Note: the PDK is modified. The flow below ran on ASAP7 with modified .lib files, in which the cells' delays, pin capacitances and power were randomly rescaled. The results are therefore not those of the original ASAP7. The other PDK files (.lef, .gds, wire RC) are unchanged.

===== src/rtl/mt_err_seq.sv =====
// MT (TM03) error/attention sequencer: registered error-register strobes, abort/stop handshake with timeout, one ATA per errored op.
// Optional saturating error-event counter on errCNT when MT_ERR_COUNT_EN is defined.
module mt_err_seq #(
  parameter int unsigned TIMEOUT = 1023,
  parameter int unsigned CW      = 10
) (
  input  logic        clk,
  input  logic        rst,
  input  logic        mtINIT,
  input  logic        funcGO,
  input  logic        funcDONE,
  input  logic        stopACK,
  input  logic [10:0] evt,
  output logic [10:0] setER,
  output logic        abort,
  output logic        setATA,
  output logic        busy,
  output logic        errSeen,
  output logic [15:0] errCNT
);

  typedef enum logic [2:0] {
    IDLE,
    RUN,
    ABORT,
    WAITSTOP,
    ATTN
  } state_e;

  localparam int unsigned OPI_BIT = 9;

  state_e        state_q, state_d;
  logic [10:0]   setER_q, setER_d;
  logic          errSeen_q, errSeen_d;
  logic [CW-1:0] cnt_q, cnt_d;

  logic clr;
  logic fatal_ev;
  logic reg_ev;
  logic any_ev;
  logic timeout;

  assign clr      = rst | mtINIT;
  assign fatal_ev = |evt[10:6];
  assign reg_ev   = |evt[2:0];
  assign any_ev   = |evt;
  // A stopACK arriving on the timeout cycle suppresses the forced OPI.
  assign timeout  = (state_q == WAITSTOP) && !stopACK && (cnt_q == CW'(TIMEOUT));

  always_ff @(posedge clk) begin
    if (clr) begin
      state_q <= IDLE;
    end else begin
      state_q <= state_d;
    end
  end

  always_comb begin
    state_d = state_q;
    unique case (state_q)
      IDLE: begin
        if (reg_ev) begin
          state_d = ATTN;
        end else if (funcGO) begin
          state_d = RUN;
        end
      end
      RUN: begin
        if (fatal_ev) begin
          state_d = ABORT;
        end else if (funcDONE) begin
          state_d = (errSeen_q || any_ev) ? ATTN : IDLE;
        end
      end
      ABORT:    state_d = WAITSTOP;
      WAITSTOP: begin
        if (stopACK || timeout) begin
          state_d = ATTN;
        end
      end
      ATTN:     state_d = IDLE;
      default:  state_d = IDLE;
    endcase
  end

  always_comb begin
    busy   = (state_q == RUN) || (state_q == ABORT) || (state_q == WAITSTOP);
    abort  = (state_q == ABORT);
    setATA = (state_q == ATTN);
  end

  always_comb begin
    setER_d          = evt;
    setER_d[OPI_BIT] = evt[OPI_BIT] | timeout;

    errSeen_d = errSeen_q;
    if ((state_q == IDLE) && funcGO && !reg_ev) begin
      errSeen_d = 1'b0;
    end
    // Events in the start cycle still count against the new function.
    if (any_ev || timeout) begin
      errSeen_d = 1'b1;
    end

    cnt_d = cnt_q;
    if (state_q == ABORT) begin
      cnt_d = '0;
    end else if (state_q == WAITSTOP) begin
      cnt_d = cnt_q + CW'(1);
    end
  end

  always_ff @(posedge clk) begin
    if (clr) begin
      setER_q   <= '0;
      errSeen_q <= 1'b0;
      cnt_q     <= '0;
    end else begin
      setER_q   <= setER_d;
      errSeen_q <= errSeen_d;
      cnt_q     <= cnt_d;
    end
  end

  assign setER   = setER_q;
  assign errSeen = errSeen_q;

`ifdef MT_ERR_COUNT_EN
  logic [15:0] ecnt_q;

  always_ff @(posedge clk) begin
    if (clr) begin
      ecnt_q <= '0;
    end else if ((any_ev || timeout) && (ecnt_q != '1)) begin
      ecnt_q <= ecnt_q + 16'd1;
    end
  end

  assign errCNT = ecnt_q;
`else
  assign errCNT = '0;
`endif

endmodule

===== config.mk =====
export PLATFORM = asap7
export DESIGN_NAME = mt_err_seq
export DESIGN_NICKNAME = d
export VERILOG_FILES = /design/src/rtl/mt_err_seq.sv
export SDC_FILE = /design/constraint.sdc
export NUM_CORES = 1
export LEC_CHECK = 0
export BUFFER_PORTS_ARGS = -buffer_cell BUFx4_ASAP7_75t_R
export CORE_MARGIN = 2.5
export CORE_UTILIZATION = 30
export CORNER = TC
export CTS_CLUSTER_DIAMETER = 15
export DETAILED_ROUTE_END_ITERATION = 8
export SYNTH_ARGS = -nofsm -noshare
export SYNTH_HDL_FRONTEND = slang
export SYNTH_SLANG_ARGS = --single-unit
export TC_NLDM_LIB_FILES = /design/modified/asap7sc7p5t_AO_RVT_TT_nldm_211120.lib /design/modified/asap7sc7p5t_INVBUF_RVT_TT_nldm_220122.lib /design/modified/asap7sc7p5t_OA_RVT_TT_nldm_211120.lib /design/modified/asap7sc7p5t_SIMPLE_RVT_TT_nldm_211120.lib /design/modified/asap7sc7p5t_SEQ_RVT_TT_nldm_220123.lib

===== constraint.sdc =====
# times in ps, capacitances in fF
create_clock -name clk -period 360 [get_ports clk]
set_input_delay 0 -clock clk [delete_from_list [all_inputs] [get_ports clk]]
set_output_delay 0 -clock clk [all_outputs]
set_load 1 [all_outputs]

===== asap7_excerpts/config.mk =====
# Excerpt of asap7/config.mk
# A value set with ?= is a default, which the design's own settings replace.
export DONT_USE_CELLS          = *x1p*_ASAP7* *xp*_ASAP7*
export DONT_USE_CELLS          += SDF* ICG*
export MIN_ROUTING_LAYER       ?= M2
export MIN_CLK_ROUTING_LAYER   ?= M4
export MAX_ROUTING_LAYER       ?= M7

===== asap7_excerpts/tech.lef =====
# Excerpt of asap7/lef/asap7_tech_1x_201209.lef
LAYER M2
  TYPE ROUTING ;
  DIRECTION HORIZONTAL ;
  WIDTH 0.018 ;
  PITCH 0.045 0.036 ;
END M2
LAYER M3
  TYPE ROUTING ;
  DIRECTION VERTICAL ;
  PITCH 0.036 ;
  WIDTH 0.018 ;
END M3
LAYER M4
  TYPE ROUTING ;
  DIRECTION HORIZONTAL ;
  PITCH 0.048 ;
  WIDTH 0.024 ;
END M4
LAYER M5
  TYPE ROUTING ;
  DIRECTION VERTICAL ;
  PITCH 0.048 ;
  WIDTH 0.024 ;
END M5
LAYER M6
  TYPE ROUTING ;
  DIRECTION HORIZONTAL ;
  PITCH 0.064 ;
  WIDTH 0.032 ;
END M6
LAYER M7
  TYPE ROUTING ;
  DIRECTION VERTICAL ;
  PITCH 0.064 ;
  WIDTH 0.032 ;
  TYPE ROUTING ;
  DIRECTION VERTICAL ;
END M7
# Excerpt of asap7/lef/asap7sc7p5t_28_R_1x_220121a.lef
SITE asap7sc7p5t
  CLASS CORE ;
  SIZE 0.054 BY 0.270 ;
END asap7sc7p5t

===== asap7_excerpts/setRC.tcl =====
# Excerpt of asap7/setRC.tcl
# Resistance in kohm and capacitance in fF, per um of wire. Final timing uses extracted values instead.
set_layer_rc -layer M2 -resistance 4.62311E-02 -capacitance 1.84542E-01
set_layer_rc -layer M3 -resistance 3.63251E-02 -capacitance 1.53955E-01
set_layer_rc -layer M4 -resistance 2.03083E-02 -capacitance 1.89434E-01
set_layer_rc -layer M5 -resistance 1.93005E-02 -capacitance 1.71593E-01
set_layer_rc -layer M6 -resistance 1.18619E-02 -capacitance 1.76146E-01
set_layer_rc -layer M7 -resistance 1.25311E-02 -capacitance 1.47030E-01
set_wire_rc -signal -resistance 3.23151E-02 -capacitance 1.73323E-01
set_wire_rc -clock -resistance 5.13971E-02 -capacitance 1.44549E-01

===== asap7_excerpts/modified/cells.lib =====
/* Modified .lib (not the original ASAP7 values) */
/* Excerpt of the modified library that the flow read. It holds, for a selection of cell families,
   the type with the most instances after synthesis of run 1. It also covers part of the worst setup
   path after layout of run 1. Some of that path's arcs have their delay table, with only the index
   points near the path's slews and loads. Of an arc's conditions, only those that set its delay on
   the path are kept. The other tables are samples, cut to their first index points. Units and
   nominal conditions, the same in each file, are given once. Everything else is left out. */
/* /design/modified/asap7sc7p5t_AO_RVT_TT_nldm_211120.lib (modified) */
library (asap7sc7p5t_AO_RVT_TT_nldm_211120) {
  delay_model : table_lookup;
  capacitive_load_unit (1,ff);
  leakage_power_unit : "1pW";
  time_unit : "1ps";
  voltage_unit : "1V";
  nom_voltage : 0.7;
  lu_table_template (delay_template_7x7_x1) {
    variable_1 : input_net_transition;
    variable_2 : total_output_net_capacitance;
  }
  cell (AO21x1_ASAP7_75t_R) {
    area : 0.08748;
    leakage_power () {
      value : 165.013;
    }
    pin (Y) {
      direction : output;
      function : "(A1 * A2) + (B)";
      max_capacitance : 46.08;
      timing () {
        related_pin : "A1";
        timing_sense : positive_unate;
        timing_type : combinational;
        cell_rise (delay_template_7x7_x1) {
          index_1 ("5, 10, 20");
          index_2 ("0.72, 1.44");
          values ( \
            "10.9385, 13.0855", \
            "11.6654, 13.8113", \
            "13.0005, 15.1486" \
          );
        }
      }
    }
    pin (A1) {
      direction : input;
      capacitance : 0.594947;
    }
    pin (A2) {
      direction : input;
      capacitance : 0.609921;
    }
    pin (B) {
      direction : input;
      capacitance : 0.610689;
    }
  }
}
/* /design/modified/asap7sc7p5t_INVBUF_RVT_TT_nldm_220122.lib (modified) */
library (asap7sc7p5t_INVBUF_RVT_TT_nldm_211120) {
  lu_table_template (delay_template_7x7_x1) {
    variable_1 : input_net_transition;
    variable_2 : total_output_net_capacitance;
  }
  power_lut_template (power_template_7x7_x1) {
    variable_1 : input_transition_time;
    variable_2 : total_output_net_capacitance;
  }
  cell (BUFx2_ASAP7_75t_R) {
    area : 0.0729;
    leakage_power () {
      value : 148.704;
    }
    pin (Y) {
      direction : output;
      function : "A";
      max_capacitance : 92.16;
      timing () {
        related_pin : "A";
        timing_sense : positive_unate;
        timing_type : combinational;
        cell_rise (delay_template_7x7_x1) {
          index_1 ("5, 10");
          index_2 ("1.44, 2.88, 5.76");
          values ( \
            "9.5979, 11.477, 14.8632", \
            "10.6054, 12.445, 15.8933" \
          );
        }
      }
      internal_power () {
        related_pin : "A";
        rise_power (power_template_7x7_x1) {
          index_1 ("5, 10, 20");
          index_2 ("1.44, 2.88");
          values ( \
            "0.137296, 0.143862", \
            "0.134417, 0.140438", \
            "0.128423, 0.132267" \
          );
        }
      }
    }
    pin (A) {
      direction : input;
      capacitance : 0.507565;
    }
  }
  cell (INVx1_ASAP7_75t_R) {
    area : 0.04374;
    leakage_power () {
      value : 82.3657;
    }
    pin (Y) {
      direction : output;
      function : "!A";
      max_capacitance : 46.08;
      timing () {
        related_pin : "A";
        timing_sense : negative_unate;
        timing_type : combinational;
        cell_fall (delay_template_7x7_x1) {
          index_1 ("40, 80");
          index_2 ("5.76, 11.52, 23.04");
          values ( \
            "32.9461, 50.4357, 85.2858", \
            "44.3139, 63.954, 98.8485" \
          );
        }
      }
    }
    pin (A) {
      direction : input;
      capacitance : 0.77491;
    }
  }
}
/* /design/modified/asap7sc7p5t_OA_RVT_TT_nldm_211120.lib (modified) */
library (asap7sc7p5t_OA_RVT_TT_nldm_211120) {
  lu_table_template (delay_template_7x7_x1) {
    variable_1 : input_net_transition;
    variable_2 : total_output_net_capacitance;
  }
  cell (OA21x2_ASAP7_75t_R) {
    area : 0.10206;
    leakage_power () {
      value : 183.157;
    }
    pin (Y) {
      direction : output;
      function : "(A1 * B) + (A2 * B)";
      max_capacitance : 92.16;
      timing () {
        related_pin : "A1";
        timing_sense : positive_unate;
        timing_type : combinational;
        cell_rise (delay_template_7x7_x1) {
          index_1 ("5, 10, 20");
          index_2 ("1.44, 2.88");
          values ( \
            "14.3037, 16.8046", \
            "15.3351, 17.8343", \
            "17.5799, 20.0412" \
          );
        }
      }
    }
    pin (A1) {
      direction : input;
      capacitance : 0.515856;
    }
    pin (A2) {
      direction : input;
      capacitance : 0.543949;
    }
    pin (B) {
      direction : input;
      capacitance : 0.532568;
    }
  }
}
/* /design/modified/asap7sc7p5t_SIMPLE_RVT_TT_nldm_211120.lib (modified) */
library (asap7sc7p5t_SIMPLE_RVT_TT_nldm_211120) {
  lu_table_template (delay_template_7x7_x1) {
    variable_1 : input_net_transition;
    variable_2 : total_output_net_capacitance;
  }
  power_lut_template (power_template_7x7_x1) {
    variable_1 : input_transition_time;
    variable_2 : total_output_net_capacitance;
  }
  cell (AND2x2_ASAP7_75t_R) {
    area : 0.08748;
    leakage_power () {
      value : 263.623;
    }
    pin (Y) {
      direction : output;
      function : "(A * B)";
      max_capacitance : 92.16;
      timing () {
        related_pin : "B";
        timing_sense : positive_unate;
        timing_type : combinational;
        cell_rise (delay_template_7x7_x1) {
          index_1 ("5, 10");
          index_2 ("1.44, 2.88");
          values ( \
            "15.5099, 18.3998", \
            "16.8336, 19.7179" \
          );
        }
      }
      internal_power () {
        related_pin : "B";
        rise_power (power_template_7x7_x1) {
          index_1 ("5, 10, 20");
          index_2 ("1.44, 2.88, 5.76");
          values ( \
            "0.131323, 0.137268, 0.143356", \
            "0.128786, 0.134666, 0.140894", \
            "0.124217, 0.12763, 0.13306" \
          );
        }
      }
    }
    pin (A) {
      direction : input;
      capacitance : 0.45916;
    }
    pin (B) {
      direction : input;
      capacitance : 0.500006;
    }
  }
  cell (NAND2x1_ASAP7_75t_R) {
    area : 0.08748;
    leakage_power () {
      value : 122.256;
    }
    pin (Y) {
      direction : output;
      function : "(!A) + (!B)";
      max_capacitance : 46.08;
      timing () {
        related_pin : "A";
        timing_sense : negative_unate;
        timing_type : combinational;
        cell_rise (delay_template_7x7_x1) {
          index_1 ("5, 10");
          index_2 ("0.72, 1.44");
          values ( \
            "5.60363, 7.2043", \
            "6.52995, 8.18316" \
          );
        }
      }
    }
    pin (A) {
      direction : input;
      capacitance : 0.881263;
    }
    pin (B) {
      direction : input;
      capacitance : 0.881395;
    }
  }
  cell (NOR2x1_ASAP7_75t_R) {
    area : 0.08748;
    leakage_power () {
      value : 105.04;
    }
    pin (Y) {
      direction : output;
      function : "(!A * !B)";
      max_capacitance : 46.08;
      timing () {
        related_pin : "A";
        timing_sense : negative_unate;
        timing_type : combinational;
        cell_rise (delay_template_7x7_x1) {
          index_1 ("5, 10");
          index_2 ("0.72, 1.44");
          values ( \
            "8.64141, 11.2537", \
            "10.0414, 12.6743" \
          );
        }
      }
    }
    pin (A) {
      direction : input;
      capacitance : 0.921251;
    }
    pin (B) {
      direction : input;
      capacitance : 0.935806;
    }
  }
  cell (OR5x1_ASAP7_75t_R) {
    area : 0.11664;
    leakage_power () {
      value : 96.0276;
    }
    pin (Y) {
      direction : output;
      function : "(A) + (B) + (C) + (D) + (E)";
      max_capacitance : 46.08;
      timing () {
        related_pin : "A";
        timing_sense : positive_unate;
        timing_type : combinational;
        cell_fall (delay_template_7x7_x1) {
          index_1 ("40, 80");
          index_2 ("1.44, 2.88");
          values ( \
            "43.9996, 50.4394", \
            "52.261, 58.8374" \
          );
        }
      }
    }
    pin (A) {
      direction : input;
      capacitance : 0.573494;
    }
    pin (B) {
      direction : input;
      capacitance : 0.52133;
    }
    pin (C) {
      direction : input;
      capacitance : 0.519487;
    }
    pin (D) {
      direction : input;
      capacitance : 0.520186;
    }
    pin (E) {
      direction : input;
      capacitance : 0.561598;
    }
  }
  cell (TIELOx1_ASAP7_75t_R) {
    area : 0.04374;
    leakage_power () {
      value : 1.3907;
    }
    pin (L) {
      direction : output;
      function : "0";
    }
  }
  cell (XOR2x2_ASAP7_75t_R) {
    area : 0.16038;
    leakage_power () {
      value : 418.766;
    }
    pin (Y) {
      direction : output;
      function : "(A * !B) + (!A * B)";
      max_capacitance : 92.16;
      timing () {
        related_pin : "B";
        timing_sense : negative_unate;
        timing_type : combinational;
        when : "A";
        cell_rise (delay_template_7x7_x1) {
          index_1 ("10, 20, 40");
          index_2 ("1.44, 2.88");
          values ( \
            "28.1054, 31.2137", \
            "30.9463, 34.0542", \
            "35.7649, 38.9267" \
          );
        }
      }
    }
    pin (A) {
      direction : input;
      capacitance : 0.911629;
    }
    pin (B) {
      direction : input;
      capacitance : 0.962311;
    }
  }
}
/* /design/modified/asap7sc7p5t_SEQ_RVT_TT_nldm_220123.lib (modified) */
library (asap7sc7p5t_SEQ_RVT_TT_nldm_220123) {
  lu_table_template (delay_template_7x7) {
    variable_1 : input_net_transition;
    variable_2 : total_output_net_capacitance;
  }
  power_lut_template (passive_power_template_7x1) {
    variable_1 : input_transition_time;
  }
  cell (DFFHQNx1_ASAP7_75t_R) {
    area : 0.2916;
    leakage_power () {
      value : 333.119;
    }
    pin (QN) {
      direction : output;
      function : "IQN";
      max_capacitance : 46.08;
      timing () {
        related_pin : "CLK";
        timing_sense : non_unate;
        timing_type : rising_edge;
        cell_rise (delay_template_7x7) {
          index_1 ("10, 20, 40, 80");
          index_2 ("2.88, 5.76, 11.52");
          values ( \
            "48.528, 59.0395, 77.711", \
            "51.1024, 61.6149, 80.2861", \
            "55.3753, 65.8843, 84.5663", \
            "61.2473, 71.7598, 90.4376" \
          );
        }
      }
    }
    pin (CLK) {
      direction : input;
      capacitance : 0.436757;
      internal_power () {
        when : "(!D * !QN)";
        fall_power (passive_power_template_7x1) {
          index_1 ("5, 10, 20");
          values ( \
            "0.453331, 0.45062, 0.44596" \
          );
        }
      }
    }
    pin (D) {
      direction : input;
      capacitance : 0.514116;
    }
    ff (IQN,IQNN) {
      clocked_on : "CLK";
      next_state : "!D";
    }
  }
}

# results with the modified .lib
* Yosys cells after proc, flatten, opt, wreduce, memory -nomap -nowiden
Index checks and enable logic that the tools add are counted.
** Word-level totals
- Output and inout bits :: 31
- Word-level logic and storage cells :: 42
- Input port bits :: 17
- Register bits :: 25
** Operators by class
- Add/subtract/negate cells :: 1
- Bitwise logic cells :: 2
- Equality and inequality tests :: 8
- Multiplexer cells :: 9
- Reductions and logical operators :: 18
** Operator list (count)
- $mux W3 :: 6
- $pmux W3 S4 :: 1
- $reduce_or A11 Y1 :: 1
- $add A10 B1 Y10 const B :: 1
- $eq A10 B10 Y1 const B :: 1
- $eq A3 B2 Y1 const B :: 2
- $ne A3 B3 Y1 const B :: 2
- $logic_or A1 B1 Y1 :: 5
- $reduce_or A5 Y1 :: 1
- $logic_and A1 B1 Y1 :: 4
- $eq A3 B1 Y1 const B :: 1
- $eq A3 B3 Y1 const B :: 1
- $logic_not A3 Y1 :: 1
- $reduce_and A3 Y1 :: 1
- $reduce_or A3 Y1 :: 1
- $logic_not A1 Y1 :: 2
- $mux W1 :: 2
- $ne A2 B2 Y1 const B :: 1
- $or A1 B1 Y1 :: 2
- $reduce_bool A2 Y1 :: 1
- $reduce_or A2 Y1 :: 1

* Longest topological paths before layout
Gate-level depths: netlist of run 1.
- Depth after elaboration :: 6
- Depth in mapped cells :: 5
- Gate-level depth less buffers :: 4

* Least setup slack after synthesis of run 1
OpenSTA, ideal clock, no wires.
- Path kind :: reg2reg
- Start point :: reg state_q[0]
- End point :: reg cnt_q[3]
- Period minus slack after synthesis :: 195.4 ps
- Arrival :: 183.6 ps
- Required time :: 348.2 ps
- Cell stages (with the launch flop) :: 6
- Slack :: 164.6 ps
- Path through :: DFFHQNx1 OR2x2 BUFx2 OR5x1 XOR2x2 AND2x2
** Between the ends
- Longest elaborated chain between the ends :: 2
- Elaborated cells on any way between the ends :: 3
** Ends and longest elaborated chain
- start: declaration :: RTL line 32 : state_e state_q, state_d;
- start signal: assignment :: RTL line 54 : state_q <= state_d;
- $eq A3 B2 Y1 :: RTL line 106 : if (state_q == ABORT) begin
- $reduce_or A2 Y1 (no line)
- end signal: assignment :: RTL line 121 : cnt_q <= cnt_d;
- end: declaration :: RTL line 35 : logic [CW-1:0] cnt_q, cnt_d;
Several ways; a longest one is shown, not always the timed one.
A chain may end at the register's enable or synchronous reset.

* Final worst setup path of run 1
- Start point :: reg state_q[2]
- End point :: reg cnt_q[3]
The elaborated chain is that of the path after synthesis.

* Cells and area after synthesis of run 1, for the excerpt's cell types
** Cells by type
- DFFHQNx1 :: count 25, area 7.290 um2
- BUFx2 :: count 20, area 1.458 um2
- INVx1 :: count 19, area 0.831 um2
- AND2x2 :: count 15, area 1.312 um2
- OR5x1 :: count 6, area 0.700 um2
- OA21x2 :: count 6, area 0.612 um2
- XOR2x2 :: count 5, area 0.802 um2
- NAND2x1 :: count 5, area 0.437 um2
- NOR2x1 :: count 5, area 0.437 um2
- AO21x1 :: count 1, area 0.087 um2
- TIELOx1 :: count 1, area 0.044 um2
- types not in the excerpt (14) :: count 31, area 3.339 um2
- total :: count 139, area 17.350 um2

* Worst setup path after layout of run 1, arc by arc
With extracted wires. A load is pins plus wire; the timer also models wire resistance, so a delay can differ from the table's value at that load.
** Launch
- Path kind :: reg2reg
- Clock arrival at the launching flip-flop :: 27.2 ps
** Arcs
- DFFHQNx1 :: pins CLK->QN, edge in and out rise->rise, wire delay to the input 0.0 ps, input slew 23.8 ps, fanout 6, output load 4.53 fF, cell delay 57.7 ps, arrival at the output 84.9 ps
- INVx1 :: pins A->Y, edge in and out rise->fall, wire delay to the input 0.5 ps, input slew 41.7 ps, fanout 13, output load 10.25 fF, cell delay 46.5 ps, arrival at the output 131.9 ps
- OR5x1 :: pins A->Y, edge in and out fall->fall, wire delay to the input 1.3 ps, input slew 73.6 ps, fanout 3, output load 2.74 fF, cell delay 56.7 ps, arrival at the output 189.9 ps
- XOR2x2 :: pins B->Y, edge in and out fall->rise, wire delay to the input 0.4 ps, input slew 28.8 ps, fanout 1, output load 0.56 fF, cell delay 31.1 ps, arrival at the output 221.4 ps
- AND2x2 :: pins B->Y, edge in and out rise->rise, wire delay to the input 0.0 ps, input slew 7.4 ps, fanout 1, output load 0.68 fF, cell delay 14.6 ps, arrival at the output 236.1 ps
** At the end point
- Arrival :: 236.1 ps
- Required time :: 377.7 ps
- Slack :: 141.5 ps

# results with the modified .lib
==> impl_metrics.py, run 1 <==
metrics = {
    "sta": {
        "post-route-worst-setup-slack_ps": 141.5,
        "finalHoldViolCount": 0,
        "min_period_ps": 218.5,
        "final_max_slew_viol_count": 0,
        "grt_setup_unrepaired": "false",
        "final.setup.tns_ps": 0,
        "worst_clock_skew_ps": 3.055,
        "fmax_ghz": 4.578,
        "worst_slew_pin_tran_ps": 91.86,
        "post-route-period-util": 0.6068,
        "hold_slack_ps": 4.774,
        "maxSlewHeadroom": 0.7129,
        "finalSetupViolations": 0,
    },
    "synthesis": {
        "synth_compound_gate_area_share": 0.08824,
        "synth-warning-count": 1,
        "synth_register_bits": 25,
        "synth_area_sq_um": 17.35,
        "synth_cell_types": 25,
        "netlist.top_cell.by_area": "DFFHQNx1",
        "synth_flop_cell": "DFFHQNx1",
        "postSynthCellCount": 139,
        "synth_sequential_area_ratio": 0.4202,
        "synth_async_sr_flop_share": 0,
        "synth_adder_area_share": 0,
        "yosys.area_share.xor_xnor": 0.04622,
        "synth-simple-area-share": 0.3109,
        "synth_top_area_frac": 0.4202,
        "post_synth_main_area_contributors": "DFFHQNx1 (42%), BUFx2 (8.4%), AND2x2 (7.6%)",
        "dominant_combinational_cell_family_by_area_after_synthesis": "simple AND/OR/NAND/NOR gates",
        "postSynthAreaPerCell_sq_um": 0.1248,
    },
    "floorplanning": {
        "die_y_um": 12.60,
        "design.die.area_sq_um": 158.9,
        "core.rowCount": 27,
        "initial_utilization": 0.3148,
        "core-area_sq_um": 55.11,
        "fp.dieW_um": 12.60,
        "design.portCount": 48,
    },
    "clock_network": {
        "ctsHtreeMaxLevel": 1,
        "tritoncts": "done",
        "cts_inserted_buffers": 3,
        "ctsLongestPathBuffers": 2,
        "cts_sinks": 25,
        "post_cts.repair.setup_buffers": 0,
        "cts_resized": 0,
        "clock_tree.root_cell": "BUFx2",
        "clkTransAtPathRegs_ps": 24,
        "clk-insertion-delay-late_ps": 27,
        "cts_hold_buffers_added": 23,
    },
    "worst_hold_path": {
        "hold_path_class": "in2reg",
        "min-delay-start": "evt[0]",
    },
    "critical_path": {
        "cp_data_required_time_ps": 378,
        "regToRegStartpoint": "state_q[2]",
        "timing.critical_path.to_type": "register",
        "timing.rr.end": "cnt_q[3]",
        "worstPathArrival_ps": 236,
        "worst_setup_path_class": "reg2reg",
        "worst_r2r_path_depth": 4,
        "setup.worst_path.start": "state_q[2]",
        "cp-endpoint": "cnt_q[3]",
        "reg2reg_setup_slack_ps": 142,
        "crit_fanout": 13,
        "worstSetupStartpointType": "register",
    },
    "route": {
        "routed_via_density": 5.195,
        "detailed_router_s_first_iteration_violation_count": 41,
        "detailroute.via_count": 1278,
        "drtPass1Iterations": 2,
        "detail_route.wirelength_um": 408,
        "number_of_nets_with_antenna_violations_after_detailed_routing": 0,
        "routed_wire_length_per_instance_um": 1.659,
        "drt_drc_violations_left": 0,
    },
    "pwr": {
        "switching_share": 0.2692,
        "p_switching_mw": 0.03399,
        "ir_drop_uv": 1228,
        "comb_power_share": 0.156,
        "power_density_mw_per_mm2": 5399,
        "power.internal_mw": 0.09224,
        "power_leakage_nw": 28.28,
        "pwr-share-clk": 0.313,
        "share_seq_of_total_power": 0.532,
    },
    "run_status": {
        "status": "finished, final reports clean",
    },
    "cells_and_area": {
        "area.growth.synth_to_final_pct": 34.79,
        "antenna_cell_count": 0,
        "drive_gt1_frac": 0.4740,
        "filler_cell_count": 303,
        "num-nets-final": 210,
    },
    "global_route": {
        "grt_remaining_overflow": 0,
        "largest_net_degree_at_the_start_of_global_routing": 16,
        "groute.usage.overall": 0.03058,
        "grt_pass1_wl_um": 629,
        "grt_pass1_vias": 1203,
    },
    "placed_design": {
        "placer_congestion": 0.5148,
        "detailedPlace.worstSlack_ps": 147.5,
        "place.detailed.hpwl_um": 329.8,
        "io_buffers": 31,
    },
    "job": {
        "maxCapViolCount": 0,
    },
}
[cell usage in the layout (no fill, tap or decap)]
master	count
OR4x1	6
AND2x2	15
OAI21x1	3
BUFx10	1
AND3x2	1
NAND2x1	5
AND4x2	1
OR4x2	1
BUFx4	31
XOR2x2	5
TIELOx1	16
DFFHQNx1	25
OAI22x1	1
OA21x2	6
OR3x1	5
OA211x2	1
INVx1	19
OA31x2	1
AND4x1	2
AND3x1	6
OR5x1	6
NOR2x1	5
AO21x1	1
NOR3x1	1
OR2x2	1
BUFx2	26
AND2x4	1
[synth_stat cells (3+ instances only)]
cell type and number:
OA21x2 6, XOR2x2 5, DFFHQNx1 25, OR5x1 6
AND2x2 15, OR4x1 6, AND3x1 6, NAND2x1 5
INVx1 19, OR3x1 5, NOR2x1 5, BUFx2 20
OAI21x1 3
[cell families (layout without fill, tap and decap cells)]
kind of cell / after synthesis / after routing
flops: 25 / 25
xor+xnor: 5 / 5
compound gates: 13 / 13
buf+inv: 39 / 77
other cells: 1 / 16
simple gates: 56 / 56
[through the flow]
step           total power, mW  cells    util  cell area [sq um]
6_report                0.1263    246  0.4243              23.39
5_1_grt                 0.1313    246  0.4243              23.39
4_1_cts                 0.1267    246  0.4243              23.39
3_5_place_dp           0.08573    219  0.3862              21.29
3_3_place_gp           0.08559    219  0.3862              21.29
2_1_floorplan          0.07957    154       -              18.01
[state kept, by name (all words and copies together), names as in the netlist]
register  flops
cnt_q        10
state_q       3
setER        11
errSeen       1
[how the worst min path moves through the flow]
stage | to | cells past startpoint | slack [ps]
after global routing | setER[6] | 4 | 3
after detailed placement | setER[8] | 2 | 20
after global placement | setER[8] | 2 | 19
final | setER[0] | 4 | 5
after CTS | setER[8] | 4 | 5
after floorplan | setER[10] | 1 | 5
[cell type report]
| type | count | area (sq um) | area share |
|---|---|---|---|
| Inverter | 19 | 0.8311 | 0.03554 |
| Tap cell | 54 | 1.575 | 0.06733 |
| Sequential cell | 25 | 7.290 | 0.3117 |
| Multi-Input combinational cell | 74 | 7.727 | 0.3304 |
| Clock buffer | 4 | 0.4228 | 0.01808 |
| Tie cell | 16 | 0.6998 | 0.02993 |
| Timing Repair Buffer | 54 | 4.841 | 0.2070 |
[power groups by stage]
stage	registers, mW	logic, mW	clock network [mW]
floorplan	0.0696	0.00996	0
global placement	0.0697	0.0159	0
detailed placement	0.0698	0.0160	0
CTS	0.0672	0.0196	0.0399
global route	0.0671	0.0213	0.0429
finish	0.0671	0.0196	0.0395
[layer usage]
layer  wire length (um)  GRT usage  up-vias
M1                    -          -      533
M2                  176    0.07018      652
M3                  164    0.05319       72
M4                   51    0.01964       21
M5                   16   0.006511        0
M6                    0          0        0
M7                    0          0        -
[critical path: stages (launching register included)]
cell and delay (ps):
DFFHQNx1 58, INVx1 47, OR5x1 57, XOR2x2 31, AND2x2 15
Note: power is estimated with default switching activity, not from simulation.
==> run 2, diff against run 1 <==
--- a/config.mk
+++ b/config.mk
@@ -5,6 +5,7 @@
 export SDC_FILE = /design/constraint.sdc
 export NUM_CORES = 1
 export LEC_CHECK = 0
+export ABC_AREA = 1
 export BUFFER_PORTS_ARGS = -buffer_cell BUFx4_ASAP7_75t_R
 export CORE_MARGIN = 2.5
 export CORE_UTILIZATION = 30
==> constraint.sdc (replaced) <==
# times in ps, capacitances in fF
create_clock -name clk -period 187 [get_ports clk]
set_input_delay 0 -clock clk [delete_from_list [all_inputs] [get_ports clk]]
set_output_delay 0 -clock clk [all_outputs]
set_load 1 [all_outputs]
# results with the modified .lib
==> run 2 against run 1 <==
  * Cell count is 18% higher
  * Via count grew 2.0%
  * Die area rose by 7.6%
  * Utilization down 0.50 points
  * Critical path depth unchanged
  * Critical endpoint is now abort
  * Largest power group unchanged
==> impl_metrics.py, run 2 <==
metrics = {
    "run_status": {
        "status": "finished, final reports clean",
    },
    "synthesis": {
        "postSynthAreaPerCell_sq_um": 0.1130,
        "synth-warning-count": 1,
        "netlist.top_cell.by_area": "DFFHQNx1",
        "synth_flop_cell": "DFFHQNx1",
        "top_post_synthesis_cells_by_count": "INVx1 (39), NAND2x1 (27), DFFHQNx1 (25)",
        "postSynthCellCount": 173,
        "synth_top_area_frac": 0.3729,
        "synth_register_bits": 25,
        "post-synth-top-count-cell": "INVx1",
        "synth_async_sr_flop_share": 0,
        "synth_sequential_area_ratio": 0.3729,
        "synth_cell_types": 24,
        "synth_area_sq_um": 19.55,
        "post_synth_main_area_contributors": "DFFHQNx1 (37%), NAND2x1 (12%), NOR2x1 (8.9%)",
    },
    "worst_hold_path": {
        "hold_path_class": "in2reg",
        "timing.hold.worst_path_depth": 5,
    },
    "cells_and_area": {
        "largest_register_ff_count": 11,
        "antenna_cell_count": 0,
        "area.growth.synth_to_final_pct": 34.23,
        "drive_gt1_frac": 0.3648,
        "most-common-layout-cells": "INVx1 (39), BUFx4 (31), BUFx2 (28), NAND2x1 (27), DFFHQNx1 (25)",
        "postLayoutCoreUtil": 0.4194,
        "mostFrequentLayoutCell": "INVx1",
        "num-nets-final": 251,
    },
    "clock_network": {
        "ctsLongestPathBuffers": 2,
        "cts_resized": 0,
        "tritoncts": "done",
        "post_cts.repair.setup_buffers": 0,
        "cts_sinks": 25,
        "clkTransAtPathRegs_ps": 23,
        "clk-insertion-delay-late_ps": 27,
        "ctsHtreeMaxLevel": 1,
        "clock_tree.root_cell": "BUFx2",
        "cts_inserted_buffers": 3,
    },
    "route": {
        "routed_wire_length_per_instance_um": 1.313,
        "drtPass1Iterations": 2,
        "wl_m4_um": 46,
        "route.layer.m2.wl_um": 168,
        "detailroute.via_count": 1304,
        "m3WireLength_um": 140,
        "number_of_nets_with_antenna_violations_after_detailed_routing": 0,
        "routed_via_density": 4.481,
        "detailed_router_s_first_iteration_violation_count": 10,
        "detail_route.wirelength_um": 382,
        "drt_drc_violations_left": 0,
    },
    "floorplanning": {
        "design.portCount": 48,
        "design.die.area_sq_um": 170.9,
        "core-area_sq_um": 62.58,
        "fp.dieW_um": 13.07,
        "initial_utilization": 0.3124,
        "core.rowCount": 29,
        "die_y_um": 13.07,
    },
    "pwr": {
        "power_density_mw_per_mm2": 9494,
        "power_leakage_nw": 28.96,
        "ir_drop_uv": 2093,
    },
    "critical_path": {
        "cp_data_required_time_ps": 187,
        "cp-endpoint": "abort",
        "worstSetupStartpointType": "register",
        "regToRegStartpoint": "state_q[2]",
        "worst_setup_path_class": "reg2out",
        "timing.rr.end": "cnt_q[4]",
        "reg2reg_setup_slack_ps": 26,
        "worst_r2r_path_depth": 5,
        "setup.worst_path.start": "state_q[2]",
        "crit_fanout": 5,
        "worstPathArrival_ps": 170,
        "timing.critical_path.to_type": "primary output",
    },
    "sta": {
        "post-route-worst-setup-slack_ps": 17.04,
        "maxSlewHeadroom": 0.8319,
        "grt_setup_unrepaired": "false",
        "final.setup.tns_ps": 0,
        "final_max_slew_viol_count": 0,
        "min_period_ps": 170.0,
        "fmax_ghz": 5.884,
        "finalSetupViolations": 0,
        "post-route-period-util": 0.9089,
        "worst_clock_skew_ps": 2.869,
        "worst_slew_pin_tran_ps": 53.78,
        "finalHoldViolCount": 0,
    },
    "job": {
        "maxCapViolCount": 0,
    },
    "global_route": {
        "grt_pass1_vias": 1286,
        "grt_remaining_overflow": 0,
        "grt_pass1_wl_um": 613,
        "groute.usage.overall": 0.02767,
        "largest_net_degree_at_the_start_of_global_routing": 16,
    },
    "placed_design": {
        "placer_congestion": 0.5039,
        "io_buffers": 31,
        "place.detailed.hpwl_um": 319.9,
        "detailedPlace.worstSlack_ps": 27.17,
    },
}
[run 2: layout make-up]
cell class | count | area [sq um]
sequential | 25 | 7.290
timing repair buffer | 58 | 5.161
tie | 16 | 0.6998
clock buffer | 4 | 0.4228
multi-input combinational | 86 | 8.923
tap | 58 | 1.691
fill | 343 | 36.33
inverter | 44 | 2.056
[run 2: report_power, final]
| part | internal (mW) | switching [mW] | leakage [nW] | total [mW] |
|---|---|---|---|---|
| combinational | 0.0207 | 0.0227 | 20.4 | 0.0434 |
| sequential | 0.127 | 0.00271 | 8.04 | 0.130 |
| clock | 0.0309 | 0.0450 | 0.558 | 0.0759 |
[run 2: stage by stage]
stage          total power [mW]  instances  hold WS [ps]  instance area (sq um)
4_1_cts                  0.2528        291         1.119                  26.24
2_1_floorplan            0.1582        188         1.673                  20.21
6_report                 0.2492        291         2.062                  26.24
5_1_grt                  0.2607        291        0.7629                  26.24
3_3_place_gp             0.1711        262         15.98                  24.00
3_5_place_dp             0.1711        262         16.10                  24.00
[run 2: cells by family (layout without fill, tap and decap cells)]
family / count (synthesis) / after routing / synth area share
DFF: 25 / 25 / 0.3729
buffers and inverters: 61 / 106 / 0.1685
and+or+nand+nor: 67 / 67 / 0.3453
xor gates and xnor gates: 1 / 1 / 0.008203
other: 1 / 16 / 0.002237
AOI/OAI and AO/OA: 18 / 18 / 0.1029
[run 2: worst min path at each step]
| stage | start | end | slack [ps] |
|---|---|---|---|
| after floorplan | evt[10] | setER[10] | 2 |
| after global placement | evt[2] | setER[2] | 16 |
| after detailed placement | evt[5] | setER[5] | 16 |
| after CTS | evt[1] | setER[1] | 1 |
| after global routing | evt[4] | setER[4] | 0.8 |
| final | evt[1] | setER[1] | 2 |
[run 2: routing by layer]
metal  share of wire  vias to the layer above  track usage
M7                 0                        -            0
M6                 0                        0            0
M5             0.071                        0      0.01016
M4              0.12                       21      0.01565
M3              0.37                       62      0.04585
M2              0.44                      628      0.06428
M1                 -                      593            -
[run 2: critical path: stages (launching register included)]
cell and delay, ps:
DFFHQNx1 64, INVx2 13, OR3x2 40, INVx1 12
BUFx4 13
[run 2: repair_timing]
item / 4_1_cts / 5_1_grt
hold buffers: 25 / 0
setup endpoints to repair: 0 / 0
endpoints found under the hold margin: 14 / 0
==> run 3, diff against run 2 <==
--- a/config.mk
+++ b/config.mk
@@ -12,6 +12,9 @@
 export CORNER = TC
 export CTS_CLUSTER_DIAMETER = 15
 export DETAILED_ROUTE_END_ITERATION = 8
+export MAX_ROUTING_LAYER = M5
+export PLACE_DENSITY = 0.61
+export REMOVE_ABC_BUFFERS = 1
 export SYNTH_ARGS = -nofsm -noshare
 export SYNTH_HDL_FRONTEND = slang
 export SYNTH_SLANG_ARGS = --single-unit
# results with the modified .lib
==> run 3 against run 2 <==
  * Non-clock buffer count is 10 higher
  * Fmax shrank 1.7%
  * Clock skew increased by 1.6 ps
  * Sequential power barely moved
  * Combinational power is 4.6% higher
  * Clock power shrank 17%
  * Die area unchanged
  * Critical path type unchanged
==> impl_metrics.py, run 3 (synthesis gave the netlist of run 2 again) <==
metrics = {
    "clock_network": {
        "ctsLongestPathBuffers": 2,
        "clkTransAtPathRegs_ps": 27,
        "cts_sinks": 25,
        "clock_tree.root_cell": "BUFx2",
        "ctsHtreeMaxLevel": 1,
        "clk-insertion-delay-late_ps": 29,
        "tritoncts": "done",
        "cts_inserted_buffers": 3,
    },
    "cells_and_area": {
        "final_std_cells_w_o_fill": 301,
        "most-common-layout-cells": "INVx1 (39), BUFx2 (39), BUFx4 (31), NAND2x1 (27), DFFHQNx1 (25)",
        "postLayoutCoreUtil": 0.4287,
        "antenna_cell_count": 0,
        "postLayoutCellArea_sq_um": 26.83,
        "largest_register_ff_count": 11,
        "num-nets-final": 261,
        "drive_gt1_frac": 0.3909,
        "area.growth.synth_to_final_pct": 37.21,
    },
    "floorplanning": {
        "die_y_um": 13.07,
        "initial_utilization": 0.3124,
        "design.portCount": 48,
        "core-area_sq_um": 62.58,
        "design.die.area_sq_um": 170.9,
        "core.rowCount": 29,
        "fp.dieW_um": 13.07,
    },
    "pwr": {
        "post-layout-total-power_mw": 0.2383,
        "power_leakage_nw": 29.84,
        "power_density_mw_per_mm2": 8883,
        "ir_drop_uv": 2529,
    },
    "worst_hold_path": {
        "timing.hold.worst_path_depth": 4,
        "hold_path_class": "in2reg",
    },
    "sta": {
        "worst_clock_skew_ps": 4.463,
        "maxSlewHeadroom": 0.8272,
        "final.setup.tns_ps": 0,
        "finalSetupViolations": 0,
        "worst_slew_pin_tran_ps": 55.29,
        "hold_slack_ps": 2.393,
        "fmax_ghz": 5.785,
        "min_period_ps": 172.9,
        "post-route-worst-setup-slack_ps": 14.14,
        "final_max_slew_viol_count": 0,
        "post-route-period-util": 0.9244,
        "grt_setup_unrepaired": "false",
        "finalHoldViolCount": 0,
    },
    "critical_path": {
        "timing.critical_path.to_type": "primary output",
        "path_cells": "INVx2 > OR3x2 > INVx1 > BUFx4",
        "cp_data_required_time_ps": 187,
        "critical_path.top_delay_family": "flip-flops",
        "worst_setup_path_class": "reg2out",
        "crit_fanout": 5,
        "worst_path_largest_cell_delay_ps": 65,
        "path_depth": 4,
        "worst_r2r_path_depth": 6,
        "worstPathArrival_ps": 173,
        "worstSetupStartpointType": "register",
        "cp.buffers_inverters": 3,
        "cpMaxStageDelayCell": "DFFHQNx1",
    },
    "placed_design": {
        "place.detailed.hpwl_um": 315.9,
        "io_buffers": 31,
        "dp_cells": 261,
        "total_cell_area_at_the_placement_stage_sq_um": 23.91,
        "detailedPlace.worstSlack_ps": 26.05,
        "placer_congestion": 0.5244,
    },
    "global_route": {
        "largest_net_degree_at_the_start_of_global_routing": 16,
        "grt_pass1_wl_um": 613,
        "grt_pass1_vias": 1370,
        "grt_remaining_overflow": 0,
        "groute.usage.overall": 0.03635,
    },
    "route": {
        "drtPass1Iterations": 4,
        "detail_route.wirelength_um": 386,
        "routed_wire_length_per_instance_um": 1.282,
        "detailed_router_s_first_iteration_violation_count": 15,
        "detailroute.via_count": 1316,
        "routed_via_density": 4.372,
        "number_of_nets_with_antenna_violations_after_detailed_routing": 0,
        "drt_drc_violations_left": 0,
    },
    "run_status": {
        "status": "finished, final reports clean",
    },
    "job": {
        "maxCapViolCount": 0,
    },
}
[run 3: layer usage]
metal	global-route usage	wire length (um)	part of all wire	vias up
M1	-	-	-	612
M7	-	0	0	-
M2	0.05896	160	0.41	620
M3	0.05232	156	0.40	60
M5	0.009915	27	0.070	0
M4	0.01518	40	0.10	24
M6	-	0	0	0
[run 3: layout make-up]
| type | instances | area, sq um |
|---|---|---|
| clock buffers | 3 | 0.2187 |
| clock inverters | 1 | 0.07290 |
| fillers | 354 | 35.75 |
| inverters | 44 | 2.056 |
| multi-input cells | 86 | 8.923 |
| flip-flops and latches | 25 | 7.290 |
| well taps | 58 | 1.691 |
| tie cells | 16 | 0.6998 |
| repair buffers | 68 | 5.876 |
[run 3: timing repair]
item / in CTS / in global routing
setup buffers: 0 / 0
endpoints found under the hold margin: 14 / 0
resized for setup: 0 / 0
hold buffers: 36 / 0
[run 3: report_power, final]
group	leakage [nW]	switching (mW)	internal, mW
sequential	8.04	0.00284	0.127
combinational	21.5	0.0231	0.0223
clock	0.347	0.0485	0.0145
total	29.8	0.0745	0.164
[run 3: worst paths after layout]
| path | endpoint | start | slack (ps) |
|---|---|---|---|
| setup / recovery | abort | state_q[2] | 14 |
| hold / removal | setER[9] | mtINIT | 2 |
| setup reg to reg | cnt_q[6] | state_q[2] | 23 |
| hold reg to reg | cnt_q[9] | cnt_q[9] | 39 |
[run 3: worst register-to-register path, stage delays in order (launching register included)]
cell      delay [ps]
DFFHQNx1          65
INVx2             14
OR3x2             40
NAND2x2           14
INVx5             12
NAND3x1            9
INVx2              6
